`config.mk`:
```
export PLATFORM = asap7
export DESIGN_NAME = vga_sync_receiver
export DESIGN_NICKNAME = d
export VERILOG_FILES = /design/src/rtl/vga_timing_pkg.sv /design/src/rtl/vga_edge_detect.sv /design/src/rtl/vga_sync_receiver.sv
export SDC_FILE = /design/constraint.sdc
export NUM_CORES = 1
export LEC_CHECK = 0
export CAP_MARGIN = 10
export CORE_MARGIN = 3
export CORE_UTILIZATION = 65
export CORNER = BC
export DETAILED_ROUTE_END_ITERATION = 12
export DONT_BUFFER_PORTS = 1
export PLACE_DENSITY = 0.84
export SKIP_CTS_REPAIR_TIMING = 1
export SYNTH_ARGS = -nofsm -noshare
export SYNTH_HDL_FRONTEND = slang
export SYNTH_SLANG_ARGS = --single-unit
```
`constraint.sdc`:
```
# times in ps, capacitances in fF
create_clock -name clk -period 870 [get_ports clk]
set_clock_uncertainty 10 [all_clocks]
set_input_delay 174 -clock clk [delete_from_list [all_inputs] [get_ports clk]]
set_output_delay 174 -clock clk [all_outputs]
set_load 1 [all_outputs]
```
`src/rtl/vga_timing_pkg.sv`:
```
// Shared VGA 640x480@60 timing constants, receiver state encoding and small
// counter helpers used by the sync receiver and the display controller.
package vga_timing_pkg;

   localparam int unsigned H_TOTAL     = 800;
   localparam int unsigned H_SYNC      = 96;
   localparam int unsigned H_ACT_START = 144;
   localparam int unsigned H_ACT_END   = 783;
   localparam int unsigned V_TOTAL     = 525;
   localparam int unsigned V_SYNC      = 2;
   localparam int unsigned V_ACT_START = 35;
   localparam int unsigned V_ACT_END   = 514;

   localparam logic [9:0] CNT_MAX = 10'd1023;

   typedef enum logic [1:0] {
      UNLOCKED = 2'd0,
      ACQUIRE  = 2'd1,
      LOCKED   = 2'd2
   } sync_state_t;

   function automatic logic [9:0] sat_inc(input logic [9:0] v);
      return (v == CNT_MAX) ? v : v + 10'd1;
   endfunction

   function automatic logic in_window(input logic [9:0] v, input logic [9:0] lo,
                                      input logic [9:0] hi);
      return (v >= lo) && (v <= hi);
   endfunction

endpackage

```
`src/rtl/vga_edge_detect.sv`:
```
// Enable-qualified sampling of one active-low sync with fall/rise pulses;
// the history idles high so a sync held low out of reset reads as a fall.
module vga_edge_detect (
   input  logic clk,
   input  logic rst,
   input  logic en,
   input  logic sync,
   output logic fall,
   output logic rise
);

   logic prev_r;

   // Sync history, advanced only on enabled samples
   always_ff @(posedge clk or posedge rst) begin
      if (rst) begin
         prev_r <= 1'b1;
      end else if (en) begin
         prev_r <= sync;
      end else begin
         prev_r <= prev_r;
      end
   end

   assign fall = en & prev_r & ~sync;
   assign rise = en & ~prev_r & sync;

endmodule

```
`src/rtl/vga_sync_receiver.sv`:
```
// VGA sync receiver: recovers raw position from the syncs, checks line/frame
// timing, tracks lock and latches a per-frame RGB checksum of locked frames.
module vga_sync_receiver
   import vga_timing_pkg::*;
#(
   parameter int unsigned LOCK_FRAMES = 2,
   parameter int unsigned ERR_W       = 8,
   parameter int unsigned H_TOT       = H_TOTAL,
   parameter int unsigned H_SYN       = H_SYNC,
   parameter int unsigned H_ACT_LO    = H_ACT_START,
   parameter int unsigned H_ACT_HI    = H_ACT_END,
   parameter int unsigned V_TOT       = V_TOTAL,
   parameter int unsigned V_SYN       = V_SYNC,
   parameter int unsigned V_ACT_LO    = V_ACT_START,
   parameter int unsigned V_ACT_HI    = V_ACT_END
) (
   input  logic             clk,
   input  logic             rst,
   input  logic             vga_clk,
   input  logic             hor_sync,
   input  logic             ver_sync,
   input  logic [7:0]       red,
   input  logic [7:0]       green,
   input  logic [7:0]       blue,
   output logic [9:0]       x,
   output logic [9:0]       y,
   output logic             pix_valid,
   output logic [9:0]       pix_x,
   output logic [9:0]       pix_y,
   output logic [23:0]      pix_rgb,
   output logic             locked,
   output logic             line_err,
   output logic             frame_err,
   output logic [ERR_W-1:0] err_count,
   output logic [15:0]      frame_sum,
   output logic             frame_done
);

   localparam logic [9:0] X_LAST  = 10'(H_TOT - 1);
   localparam logic [9:0] Y_LAST  = 10'(V_TOT - 1);
   localparam logic [9:0] H_SYN_W = 10'(H_SYN);
   localparam logic [9:0] V_SYN_W = 10'(V_SYN);
   localparam logic [9:0] H_LO_W  = 10'(H_ACT_LO);
   localparam logic [9:0] H_HI_W  = 10'(H_ACT_HI);
   localparam logic [9:0] V_LO_W  = 10'(V_ACT_LO);
   localparam logic [9:0] V_HI_W  = 10'(V_ACT_HI);
   localparam int unsigned TALLY_W = (LOCK_FRAMES > 1) ? $clog2(LOCK_FRAMES) : 1;
   localparam logic [TALLY_W-1:0] LOCK_LAST = TALLY_W'(LOCK_FRAMES - 1);
   localparam int unsigned ERR_W1 = ERR_W + 1;

   logic              h_fall_s, h_rise_s, v_fall_s, v_rise_s;
   logic [9:0]        x_r, y_r, hlow_r, vlow_r;
   logic              h_low_r, v_low_r;
   sync_state_t       state_r;
   logic [TALLY_W-1:0] tally_r;
   logic              clean_r;
   logic [15:0]       acc_r;

   logic [9:0]        x_nxt_s, y_nxt_s;
   logic              line_bad_s, frame_bad_s, line_err_s, frame_err_s;
   logic              pix_ok_s, sum_latch_s;
   logic [15:0]       rgb_sum_s;
   logic [1:0]        err_add_s;
   logic [ERR_W1-1:0] err_sum_s;
   logic [ERR_W-1:0]  err_nxt_s;

   vga_edge_detect u_hsync (
      .clk  (clk),
      .rst  (rst),
      .en   (vga_clk),
      .sync (hor_sync),
      .fall (h_fall_s),
      .rise (h_rise_s)
   );

   vga_edge_detect u_vsync (
      .clk  (clk),
      .rst  (rst),
      .en   (vga_clk),
      .sync (ver_sync),
      .fall (v_fall_s),
      .rise (v_rise_s)
   );

   assign x = x_r;
   assign y = y_r;

   // Next position, timing checks, pixel qualification and error accounting
   always_comb begin
      x_nxt_s = x_r;
      y_nxt_s = y_r;
      if (h_fall_s) begin
         x_nxt_s = 10'd0;
      end else if (vga_clk) begin
         x_nxt_s = sat_inc(x_r);
      end else begin
         x_nxt_s = x_r;
      end
      if (v_fall_s) begin
         y_nxt_s = 10'd0;
      end else if (h_fall_s) begin
         y_nxt_s = sat_inc(y_r);
      end else begin
         y_nxt_s = y_r;
      end

      line_bad_s  = h_fall_s && ((x_r != X_LAST) || (hlow_r != H_SYN_W));
      frame_bad_s = v_fall_s && ((y_r != Y_LAST) || (vlow_r != V_SYN_W));
      line_err_s  = line_bad_s && (state_r != UNLOCKED);
      frame_err_s = frame_bad_s && (state_r != UNLOCKED);

      pix_ok_s    = vga_clk && (state_r == LOCKED) &&
                    in_window(x_nxt_s, H_LO_W, H_HI_W) &&
                    in_window(y_nxt_s, V_LO_W, V_HI_W);
      rgb_sum_s   = 16'(red) + 16'(green) + 16'(blue);
      // Being LOCKED at a vsync fall implies LOCKED since the previous one
      sum_latch_s = v_fall_s && (state_r == LOCKED) && !line_err_s && !frame_err_s;

      err_add_s = {1'b0, line_err_s} + {1'b0, frame_err_s};
      err_sum_s = {1'b0, err_count} + ERR_W1'(err_add_s);
      if (err_sum_s[ERR_W]) begin
         err_nxt_s = {ERR_W{1'b1}};
      end else begin
         err_nxt_s = err_sum_s[ERR_W-1:0];
      end
   end

   // Lock state machine with the clean-frame tally
   always_ff @(posedge clk or posedge rst) begin
      if (rst) begin
         state_r <= UNLOCKED;
         tally_r <= '0;
         clean_r <= 1'b0;
         locked  <= 1'b0;
      end else if (vga_clk) begin
         case (state_r)
            UNLOCKED: begin
               if (v_fall_s) begin
                  state_r <= ACQUIRE;
                  tally_r <= '0;
                  clean_r <= 1'b1;
               end else begin
                  state_r <= UNLOCKED;
               end
            end
            ACQUIRE: begin
               if (v_fall_s) begin
                  clean_r <= 1'b1;
                  if (line_err_s || frame_err_s || !clean_r) begin
                     tally_r <= '0;
                  end else if (tally_r == LOCK_LAST) begin
                     state_r <= LOCKED;
                     tally_r <= '0;
                     locked  <= 1'b1;
                  end else begin
                     tally_r <= tally_r + TALLY_W'(1'b1);
                  end
               end else if (line_err_s) begin
                  tally_r <= '0;
                  clean_r <= 1'b0;
               end else begin
                  tally_r <= tally_r;
               end
            end
            LOCKED: begin
               if (line_err_s || frame_err_s) begin
                  state_r <= ACQUIRE;
                  tally_r <= '0;
                  clean_r <= v_fall_s;
                  locked  <= 1'b0;
               end else begin
                  clean_r <= 1'b1;
               end
            end
            default: begin
               state_r <= UNLOCKED;
               tally_r <= '0;
               clean_r <= 1'b0;
               locked  <= 1'b0;
            end
         endcase
      end else begin
         state_r <= state_r;
      end
   end

   // Raw counters, sync widths, pixel outputs, error pulses and checksum
   always_ff @(posedge clk or posedge rst) begin
      if (rst) begin
         x_r        <= 10'd0;
         y_r        <= 10'd0;
         hlow_r     <= 10'd0;
         vlow_r     <= 10'd0;
         h_low_r    <= 1'b0;
         v_low_r    <= 1'b0;
         pix_valid  <= 1'b0;
         pix_x      <= 10'd0;
         pix_y      <= 10'd0;
         pix_rgb    <= 24'd0;
         line_err   <= 1'b0;
         frame_err  <= 1'b0;
         err_count  <= {ERR_W{1'b0}};
         acc_r      <= 16'd0;
         frame_sum  <= 16'd0;
         frame_done <= 1'b0;
      end else begin
         x_r        <= x_nxt_s;
         y_r        <= y_nxt_s;
         pix_valid  <= pix_ok_s;
         line_err   <= line_err_s;
         frame_err  <= frame_err_s;
         err_count  <= err_nxt_s;
         frame_done <= sum_latch_s;

         if (h_fall_s) begin
            h_low_r <= 1'b1;
            hlow_r  <= 10'd1;
         end else if (h_rise_s) begin
            h_low_r <= 1'b0;
         end else if (vga_clk && h_low_r) begin
            hlow_r <= sat_inc(hlow_r);
         end

         // Vsync width is measured in lines: hsync falls seen while vsync is low
         if (v_fall_s) begin
            v_low_r <= 1'b1;
            vlow_r  <= 10'd1;
         end else if (v_rise_s) begin
            v_low_r <= 1'b0;
         end else if (h_fall_s && v_low_r) begin
            vlow_r <= sat_inc(vlow_r);
         end

         if (pix_ok_s) begin
            pix_x   <= x_nxt_s - H_LO_W;
            pix_y   <= y_nxt_s - V_LO_W;
            pix_rgb <= {red, green, blue};
         end

         if (v_fall_s) begin
            acc_r <= 16'd0;
         end else if (pix_ok_s) begin
            acc_r <= acc_r + rgb_sum_s;
         end

         if (sum_latch_s) begin
            frame_sum <= acc_r;
         end
      end
   end

endmodule

```
# After elaboration in Yosys (flattened, before gate mapping)
# Index checks and enable logic that the tools add are counted.
[totals]
regBits = 137
input_bits = 29
output_inout_bits = 93
elab_cells = 147
[op_classes]
n_addsub = 12
magnitude_cmp = 4
eq_ne = 20
n_mux = 42
n_bitwise = 13
n_reduce_logical = 34
[ops]
columns = ["cell", "count"]
rows = [
  ["$mux W10", 14],
  ["$add A10 B1 Y10 const B", 4],
  ["$eq A10 B10 Y1 const B", 4],
  ["$mux W16", 2],
  ["$le A10 B10 Y1 const B", 2],
  ["$ne A10 B10 Y1 const B", 2],
  ["$mux W1", 17],
  ["$add A16 B10 Y16", 1],
  ["$ne A2 B2 Y1 const B", 8],
  ["$logic_and A1 B1 Y1", 14],
  ["$reduce_bool A2 Y1", 6],
  ["$add A9 B8 Y10", 1],
  ["$ge A10 B6 Y1 const B", 1],
  ["$ge A10 B8 Y1 const B", 1],
  ["$ne A10 B2 Y1 const B", 1],
  ["$ne A10 B7 Y1 const B", 1],
  ["$sub A10 B6 Y10 const B", 1],
  ["$sub A10 B8 Y10 const B", 1],
  ["$add A8 B2 Y9", 1],
  ["$add A8 B8 Y9", 1],
  ["$pmux W1 S3", 3],
  ["$reduce_and A3 Y1", 3],
  ["$and A1 B1 Y1", 8],
  ["$mux W2", 4],
  ["15 further kinds", 24],
]

# Depth between registers and ports, before layout
# Gate-level depths: netlist (run 1).
[depth]
word_depth = 10
mapped_depth = 15
mapped_depth_nobuf = 15

# Cells and area by module
# A second synthesis (run 1) with hierarchy kept.
[hier_totals]
hier_cells = 826
area_unflattened_um2 = 116.203
[modules_own_cells]
columns = ["mod", "n_inst", "cells_each", "area_per_inst_um2", "seq_area_each_um2"]
rows = [
  ["vga_sync_receiver", 1, 808, 114.336, 51.176],
  ["vga_edge_detect", 2, 9, 0.933, 0.379],
]

# Worst setup path after synthesis (run 1)
# No wires, ideal clock.
[synth_timing]
path_kind = "input -> register"
from = "input port green[0]"
to = "register acc_r[15]"
setup_time_ps = 15.1
t_arrival_ps = 502.9
required_ps = 844.9
setup_slack_ps = 342.0
cell_stages = 15
n_path_buf = 0
cell_sequence = "INVx1 FAx1 FAx1 OR3x1 INVx1 FAx1 MAJx2 MAJx2 OA211x2 OA31x2 AO221x1 NAND2x1 NAND2x1 OA21x2 NOR2x1"
[synth_via]
elab_chain_cells = 5
[synth_lines]
columns = ["item", "line", "rtl"]
rows = [
  ["start: declaration", "vga_sync_receiver.sv:23", "input logic [7:0] green,"],
  ["$add A8 B8 Y9", "vga_sync_receiver.sv:115", "rgb_sum_s = 16'(red) + 16'(green) + 16'(blue);"],
  ["$add A9 B8 Y10", "vga_sync_receiver.sv:115", ""],
  ["$add A16 B10 Y16", "vga_sync_receiver.sv:243", "acc_r <= acc_r + rgb_sum_s;"],
  ["$mux W16", "vga_sync_receiver.sv:242", "end else if (pix_ok_s) begin"],
  ["$mux W16", "vga_sync_receiver.sv:240", "if (v_fall_s) begin"],
  ["end signal: assignment", "vga_sync_receiver.sv:243", ""],
  ["end: declaration", "vga_sync_receiver.sv:57", "logic [15:0] acc_r;"],
]
# Every way passes these cells. The select of a mux whose other input is x is not followed.
# A chain may end at the register's enable or synchronous reset.

# Worst setup path after layout (run 1)
[layout_timing]
from = "input port vga_clk"
to = "register pix_y[7]"
[layout_via]
elab_chain_cells = 7
word_cells_on_any_way = 18
classes_between = "add/sub (1); order compare (4); mux (4); bitwise (4); reduce/logical (5)"
[layout_lines]
columns = ["item", "line", "rtl"]
rows = [
  ["start: declaration", "vga_sync_receiver.sv:19", "input logic vga_clk,"],
  ["$and A1 B1 Y1 (2 in series)", "vga_edge_detect.sv:25", "assign fall = en & prev_r & ~sync;"],
  ["$mux W10, on equally long branches", "vga_sync_receiver.sv:101, vga_sync_receiver.sv:92", ""],
  ["$mux W10, or another cell as far along", "vga_sync_receiver.sv:99", "if (v_fall_s) begin"],
  ["$ge A10 B6 Y1, or another cell as far along", "vga_timing_pkg.sv:28", "return (v >= lo) && (v <= hi);"],
  ["$logic_and A1 B1 Y1, on equally long branches", "vga_timing_pkg.sv:28, vga_sync_receiver.sv:112", ""],
  ["$logic_and A1 B1 Y1", "vga_sync_receiver.sv:113", "in_window(x_nxt_s, H_LO_W, H_HI_W) &&"],
  ["end signal: assignment", "vga_sync_receiver.sv:236", "pix_y <= y_nxt_s - V_LO_W;"],
  ["end: declaration", "vga_sync_receiver.sv:29", "output logic [9:0] pix_y,"],
]
# Parallel ways exist; a longest one is shown, timed or not.

==> impl_metrics.toml, run 1 <==
[timing]
max_freq_ghz = 1.56
period_share = 0.736
rsz0062_at_grt = "no"
final.min_clock_period_ps = 640
slew_viol_final = 0
hold_viol_final = 0
worst_slew_pin_slew_ps = 236
slew_headroom = 0.262
setup_viol = 0
setup_tns_ps = 0

[finish]
fillerInstances = 881
area_growth_pct = 9.15
final_cell_mix = "INVx1, DFFASRHQNx1, TIEHIx1"
antenna_cells = 0
final_layout_size_suffix_gt1_frac = 0.245
nets = 994
stdcell_count = 1057
layout_commonest_cell = "INVx1"

[pwr]
power_density_nw_per_um2 = 4880
p_sw_frac = 0.343
clkPwrFrac = 0.383
ir_drop_v = 0.00179
p_seq_frac = 0.354
leakagePower_nw = 66.1
power.switching_mw = 0.212
p_int_mw = 0.406
pwr-share-comb = 0.263

[worst_setup_path]
startpoint_type = "input port"
criticalPathCategory = "in2reg"
crit_slowest_cell = "INVx2"
end_kind = "flop"
cpPeakStageDelay_ps = 112
path_max_fanout = 68
worst_ep_arrival_time_ps = 679
path_buf_inv = 2
required_ps = 909
crit_chain = "INVx2, OR3x1, OA211x2, OR3x1, AO21x1, AO21x1, OR3x2, INVx2, OA21x2, AOI21x1"
crit_family = "simple AND/OR/NAND/NOR gates"

[synthesis]
yosysSeqAreaShare = 0.447
synth_top_area_frac = 0.447
synth_seq_cells = 137
synth_cells = 835
syn-cell-area_sq_um = 116
yosys.area.top_type = "DFFASRHQNx1"
synthTopCellsByArea = "DFFASRHQNx1, INVx1, OA21x2"
ys_warn_count = 1
syn_area_per_cell_sq_um = 0.139
synth.distinct_cells = 41

[detailed_routing]
drt-pass1-iter-count = 4
wl_per_cell_microns = 2.31
remaining_drc_errors = 0
ant_nets = 0
vias_per_cell = 7.40
drtIter0Drc = 314
num_vias = 7823
routed_wl_microns = 2440

[die]
die_area_sq_um = 375
initial_core_util = 0.672
num_rows = 48
die_w_microns = 19.4
ios = 122
die_h_microns = 19.4
core_area_sq_um = 173

[placement]
io_buffers = 0
routabilityCongestion = 0.568
hpwl_microns = 1860
place_inst = 1024

[global_route]
grt_max_degree = 83
grt.total_usage = 0.0790
gr-total-overflow = 0
grt_pass1_wl_microns = 3780
grt_pass1_vias = 6956

[clocking]
cts_tree = "done"
insertion_delay_ps = 62
cts_made_buffers = 17
clockBufferDepth = 2
root_buffer = "BUFx4"
clkTransAtPathRegs_ps = 12
clock-sinks = 137
cts_htree_levels = 4

[status]
status = "finished clean"

[job]
drv_cap = 0

[min_path]
hold_class = "reg2reg"
power groups by stage:
stage          logic [mW]  registers [mW]  clock network, mW
3_3_place_gp        0.161           0.221                  0
2_1_floorplan       0.159           0.213                  0
4_1_cts             0.163           0.218              0.238
6_report            0.163           0.219              0.237
3_5_place_dp        0.162           0.222                  0
5_1_grt             0.172           0.220              0.247
per-layer routing:
layer | vias up | share of wire | wire length (microns) | global-route usage
M6 | 0 | 0 | 0 | 0
M4 | 94 | 0.20 | 499 | 0.0552
M7 | - | 0 | 0 | 0
M5 | 2 | 0.049 | 119 | 0.0254
M1 | 2799 | - | - | -
M3 | 684 | 0.43 | 1050 | 0.138
M2 | 4244 | 0.32 | 769 | 0.174
metrics by stage:
stage | hold WS [ps] | setup WS (ps) | utilization | cell area, sq um | total power [mW]
4_1_cts | 29.4 | 241 | 0.732 | 127 | 0.620
5_1_grt | 31.2 | 213 | 0.734 | 127 | 0.639
3_5_place_dp | 29.2 | 184 | 0.703 | 122 | 0.384
3_3_place_gp | 28.5 | 187 | 0.703 | 122 | 0.382
6_report | 29.8 | 230 | 0.734 | 127 | 0.618
2_1_floorplan | 27.2 | 329 | - | 122 | 0.372
cells in the mapped netlist (all sizes together):
| library cell | number |
|---|---|
| OA22 | 2 |
| OR4 | 16 |
| OAI21 | 29 |
| FA | 17 |
| AO221 | 3 |
| OA21 | 65 |
| MAJ | 4 |
| AOI221 | 1 |
| TIEHI | 1 |
| OA211 | 17 |
| NOR3 | 5 |
| OA33 | 2 |
| NOR2 | 22 |
| OR5 | 8 |
| XNOR2 | 18 |
| NAND3 | 1 |
| OR2 | 42 |
| INV | 156 |
| AND5 | 4 |
| AND3 | 34 |
| AND2 | 27 |
| NAND2 | 40 |
| OA31 | 3 |
| BUF | 44 |
| XOR2 | 10 |
| AOI22 | 1 |
| AND4 | 12 |
| AOI211 | 7 |
| AO32 | 2 |
| AOI21 | 13 |
| DFFASRHQN | 137 |
| AO31 | 3 |
| AO211 | 1 |
| OR3 | 37 |
| AO21 | 51 |
final cells by class:
cell class,count,area (sq um),share of cell area
inverters,156,6.88,0.0543
multi-input cells,497,53.8,0.424
flip-flops and latches,137,51.9,0.409
clock inverters,10,0.787,0.00621
tie cells,137,5.99,0.0472
clock buffers,22,4.20,0.0331
well taps,96,2.80,0.0221
repair buffers,2,0.408,0.00322
flip-flops by register name, indices dropped and copies added, names as in the netlist, 10 cells and up:
name and count:
x 10, pix_rgb 24, pix_y 10, frame_sum 16, pix_x 10, vlow_r 10, y 10, acc_r 16
hlow_r 10
path summary, 6_finish.rpt:
check                      cells after the start           start             end  slack [ps]
max                                           10         vga_clk        pix_y[7]         230
min                                            1        pix_y[7]        pix_y[7]          30
max reg2reg                                    9  u_hsync.prev_r        pix_y[7]         318
min reg2reg                                    1        pix_y[7]        pix_y[7]          30
max in group asynchronous                      3             rst  u_vsync.prev_r         572
min in group asynchronous                      1             rst        pix_x[6]         104
logic make-up (layout without fill, tap and decap cells):
| group | Yosys count | count (layout) | synth area share |
|---|---|---|---|
| AOI/OAI and AO/OA | 200 | 200 | 0.193 |
| and+or+nand+nor | 248 | 248 | 0.197 |
| adders and majority gates | 21 | 21 | 0.0344 |
| other | 1 | 137 | 0.000376 |
| DFF | 137 | 137 | 0.447 |
| buffers and inverters | 200 | 190 | 0.0895 |
| xor gates and xnor gates | 28 | 28 | 0.0386 |
No activity file was read; power rests on OpenSTA's default activity.
==> inputs of run 2 (changes only) <==
- CORE_UTILIZATION: 65 -> 64
- PLACE_DENSITY: 0.84 -> 0.82
- clock period: 870 -> 630 ps (I/O delays scaled with it)
==> run 2 against run 1 <==
Against the previous run:
- utilization fell by 1.9 points
- count of clock-buffer cells in the layout fell by 2
- critical path type unchanged
- largest power group unchanged
- power rose by 37%
- sequential power rose by 38%
- setup slack got worse by 41 ps
- worst hold slack improved by 0.31 ps
- global-route usage fell by 0.40 points
- die area rose by 1.1%
- cell area rose by 0.23%
- first-iteration DRC count fell by 21%
- sequential cell count did not move
- non-clock buffer count rose by 5
==> impl_metrics.toml, run 2 (synthesized netlist as in run 1, its figures left out) <==
[status]
status = "finished clean"

[finish]
final_cell_mix = "INVx1, DFFASRHQNx1, TIEHIx1"
largest_register_ffs = 24
regMostFlops = "pix_rgb"
area_growth_pct = 9.40
register_area_sq_um = 51.9
antenna_cells = 0
fillerInstances = 928
reg_top3 = "pix_rgb (24), acc_r (16), frame_sum (16)"
nets = 999
final_layout_size_suffix_gt1_frac = 0.247
multi_input_area_sq_um = 53.8
stdcell_count = 1062
layout_commonest_cell = "INVx1"

[placement]
io_buffers = 0
routabilityCongestion = 0.572
hpwl_microns = 1870
place_inst = 1032

[global_route]
grt_pass1_vias = 6808
grt_max_degree = 51
grt.total_usage = 0.0751
gr-total-overflow = 0
grt_pass1_wl_microns = 3710

[timing]
period_share = 0.701
worst_slew_pin_slew_ps = 143
slew_viol_final = 0
slew_headroom = 0.554
rsz0062_at_grt = "no"
setup_viol = 0
timing.hold.ws_ps = 30.1
setup_tns_ps = 0
final.min_clock_period_ps = 441
hold_viol_final = 0
max_freq_ghz = 2.27

[clocking]
clkTransAtPathRegs_ps = 11
insertion_delay_ps = 62
clock-sinks = 137
cts_made_buffers = 17
cts_htree_levels = 4
clockBufferDepth = 2
cts_tree = "done"
root_buffer = "BUFx4"

[die]
die_w_microns = 19.5
die_area_sq_um = 379
num_rows = 49
core_area_sq_um = 178
die_h_microns = 19.5
initial_core_util = 0.653
ios = 122

[worst_setup_path]
end_kind = "flop"
startpoint_type = "input port"
path_max_fanout = 4
criticalPathCategory = "in2reg"
required_ps = 662
worst_ep_arrival_time_ps = 474

[pwr]
power_mw = 0.847
leakagePower_nw = 66.5
ir_drop_v = 0.00249
power_density_nw_per_um2 = 6660

[min_path]
hold_class = "reg2reg"

[detailed_routing]
ant_nets = 0
drtIter0Drc = 248
remaining_drc_errors = 0
wl_per_cell_microns = 2.26
wirelength_m2_microns = 820
num_vias = 7842
top_layer_used = "M5"
route.m4.wl_microns = 398
routed_wl_microns = 2400
drt-pass1-iter-count = 4
m3WireLength_microns = 1090
vias_per_cell = 7.38

[job]
drv_cap = 0
==> run 2: changes by cell type in the layout (fill, tap and decap cells not counted), sizes merged <==
cell	previous run	this run
BUF	24	27
==> run 2: metal layers <==
layer	vias to the layer above	global-route usage
M2	4324	0.166
M3	620	0.136
M6	0	0
M1	2805	-
M5	0	0.0228
M7	-	0
M4	93	0.0455
==> run 2: area by class of cell <==
cell class	count	area share
multi-input cells	497	0.423
flip-flops and latches	137	0.409
inverters	156	0.0541
tie cells	137	0.0471
clock buffers	20	0.0311
well taps	98	0.0225
repair buffers	7	0.00665
clock inverters	10	0.00654
==> run 2: final timing paths <==
path / from / slack (ps) / cells past startpoint / end
hold reg to reg: pix_x[7] / 30 / 1 / pix_x[7]
max in group asynchronous: rst / 462 / 2 / y[2]
hold / removal: pix_x[7] / 30 / 1 / pix_x[7]
min in group asynchronous: rst / 60 / 1 / pix_x[6]
setup reg to reg: y[0] / 213 / 12 / acc_r[8]
setup / recovery: green[0] / 189 / 15 / acc_r[15]
==> run 2: report_power, final <==
| part | leakage (nW) | switching (mW) | internal, mW |
|---|---|---|---|
| sequential | 14.3 | 0.0441 | 0.258 |
| combinational | 47.8 | 0.115 | 0.111 |
| clock | 4.34 | 0.135 | 0.183 |
==> run 2: per-stage QoR <==
step	cell area, sq um	setup slack (ps)	utilization
2_1_floorplan	122	137	-
3_3_place_gp	122	139	0.686
3_5_place_dp	122	133	0.688
4_1_cts	127	190	0.715
5_1_grt	127	179	0.715
6_report	127	189	0.715
==> run 2: worst max-delay path, stage by stage <==
cell and delay (ps):
INVx1 9, FAx1 27, FAx1 73, OR3x1 31, INVx1 10, FAx1 18
MAJx2 25, MAJx2 21, OA211x2 29, OA31x2 20, AO221x1 25, NAND2x1 17
NAND2x1 11, OA21x2 19, NOR2x1 9
==> inputs of run 3 (changes only) <==
- clock period: 630 -> 416 ps (I/O delays scaled with it)
==> run 3 against run 2 <==
Against the previous run:
- sequential cell count did not move
- non-clock buffer count increased by 23
- first-iteration DRC count down 9.7%
- combinational power is 58% higher
- power rose by 54%
- cell area rose by 1.7%
- die area unchanged
- clock power grew 54%
- critical path depth fell by 4
- critical path type is now reg2reg
- largest power group unchanged
- highest routed layer unchanged
==> impl_metrics.toml, run 3 (synthesized netlist as in run 1, its figures left out) <==
[status]
status = "finished clean"

[clocking]
cts_made_buffers = 17
cts_htree_levels = 4
clock-sinks = 137
insertion_delay_ps = 63
cts_tree = "done"
root_buffer = "BUFx4"
clockBufferDepth = 2
clkTransAtPathRegs_ps = 13

[worst_setup_path]
cpPeakStageDelay_ps = 56
worst_ep_arrival_time_ps = 428
r2r_setup_slack_ps = 24
criticalPathCategory = "reg2reg"
startpoint_type = "flop"
crit_chain = "OR4x1, OR4x1, OA21x2, OR3x1, INVx1, AOI221x1, AO21x1, OR3x2, BUFx3, OA21x2, NOR2x1"
required_ps = 452
end_kind = "flop"
path_max_fanout = 50
crit_slowest_cell = "DFFASRHQNx1"

[job]
drv_cap = 0

[detailed_routing]
drtIter0Drc = 224
remaining_drc_errors = 0
ant_nets = 0
vias_per_cell = 7.29
wl_per_cell_microns = 2.24
drt-pass1-iter-count = 4
routed_wl_microns = 2430
num_vias = 7921

[timing]
rsz0062_at_grt = "no"
period_share = 0.941
max_freq_ghz = 2.55
slew_headroom = 0.472
setup_tns_ps = 0
hold_viol_final = 0
worst_slew_pin_slew_ps = 169
timing.hold.ws_ps = 4.56
slew_viol_final = 0
setup_viol = 0
final.min_clock_period_ps = 392

[finish]
antenna_cells = 0
reg_top3 = "pix_rgb (24), acc_r (16), frame_sum (16)"
register_area_sq_um = 51.9
layout_commonest_cell = "INVx1"
area_growth_pct = 11.3
fillerInstances = 921
nets = 1022
regMostFlops = "pix_rgb"
largest_register_ffs = 24
final_cell_mix = "INVx1, DFFASRHQNx1, TIEHIx1"
final_layout_size_suffix_gt1_frac = 0.268
fin_area_sq_um = 129
final_util = 0.727
multi_input_area_sq_um = 53.8

[pwr]
power_density_nw_per_um2 = 10100
ir_drop_v = 0.00392
leakagePower_nw = 68.9

[global_route]
grt_pass1_wl_microns = 3780
gr-total-overflow = 0
grt.total_usage = 0.0764
grt_pass1_vias = 6997
grt_max_degree = 66

[die]
initial_core_util = 0.653
die_area_sq_um = 379
num_rows = 49
ios = 122
core_area_sq_um = 178
die_w_microns = 19.5
die_h_microns = 19.5

[placement]
routabilityCongestion = 0.569
io_buffers = 0
dpl_cell_area_sq_um = 124
hpwl_microns = 1910

[min_path]
hold_class = "in2reg"
==> run 3: metal layers <==
metal / up-vias / routed length (microns) / track usage
M2: 4353 / 824 / 0.175
M3: 627 / 1070 / 0.133
M4: 90 / 435 / 0.0478
M6: 0 / 0 / 0
M1: 2851 / - / -
M7: - / 0 / 0
M5: 0 / 98 / 0.0220
==> run 3: per-stage QoR <==
stage | setup WS (ps) | total power, mW | cells
3_5_place_dp | -15.3 | 0.818 | 1055
3_3_place_gp | -9.85 | 0.814 | 1055
6_report | 24.4 | 1.30 | 1087
2_1_floorplan | -14.9 | 0.777 | 971
5_1_grt | 14.5 | 1.34 | 1087
4_1_cts | 31.2 | 1.31 | 1087
==> run 3: cell type report <==
class | instances | share of cell area
multi-input cells | 497 | 0.416
tie cells | 137 | 0.0463
repair buffers | 30 | 0.0225
flip-flops and latches | 137 | 0.402
inverters | 156 | 0.0534
clock buffers | 23 | 0.0318
well taps | 98 | 0.0221
clock inverters | 9 | 0.00598
==> run 3: path summary, 6_finish.rpt <==
path / cells past startpoint / end / startpoint
setup / recovery: 11 / acc_r[15] / y[0]
hold / removal: 1 / h_low_r / hor_sync
setup reg to reg: 11 / acc_r[15] / y[0]
hold reg to reg: 1 / pix_y[7] / pix_y[7]
max in group asynchronous: 2 / pix_rgb[5] / rst
min in group asynchronous: 1 / pix_x[5] / rst
==> run 3: where the power goes <==
| group | internal, mW | switching, mW | leakage (nW) | total, mW |
|---|---|---|---|---|
| Sequential | 0.391 | 0.0638 | 14.3 | 0.455 |
| Combinational | 0.178 | 0.178 | 50.2 | 0.356 |
| Clock | 0.281 | 0.210 | 4.37 | 0.491 |
| Total | 0.850 | 0.452 | 68.9 | 1.30 |
==> run 3: worst max-delay path: cells and delay by family, from the launching register on <==
family / cells / cell delay, ps
and+or+nand+nor: 5 / 134
AOI/OAI and AO/OA: 4 / 94
buffers and inverters: 2 / 68
DFF: 1 / 56
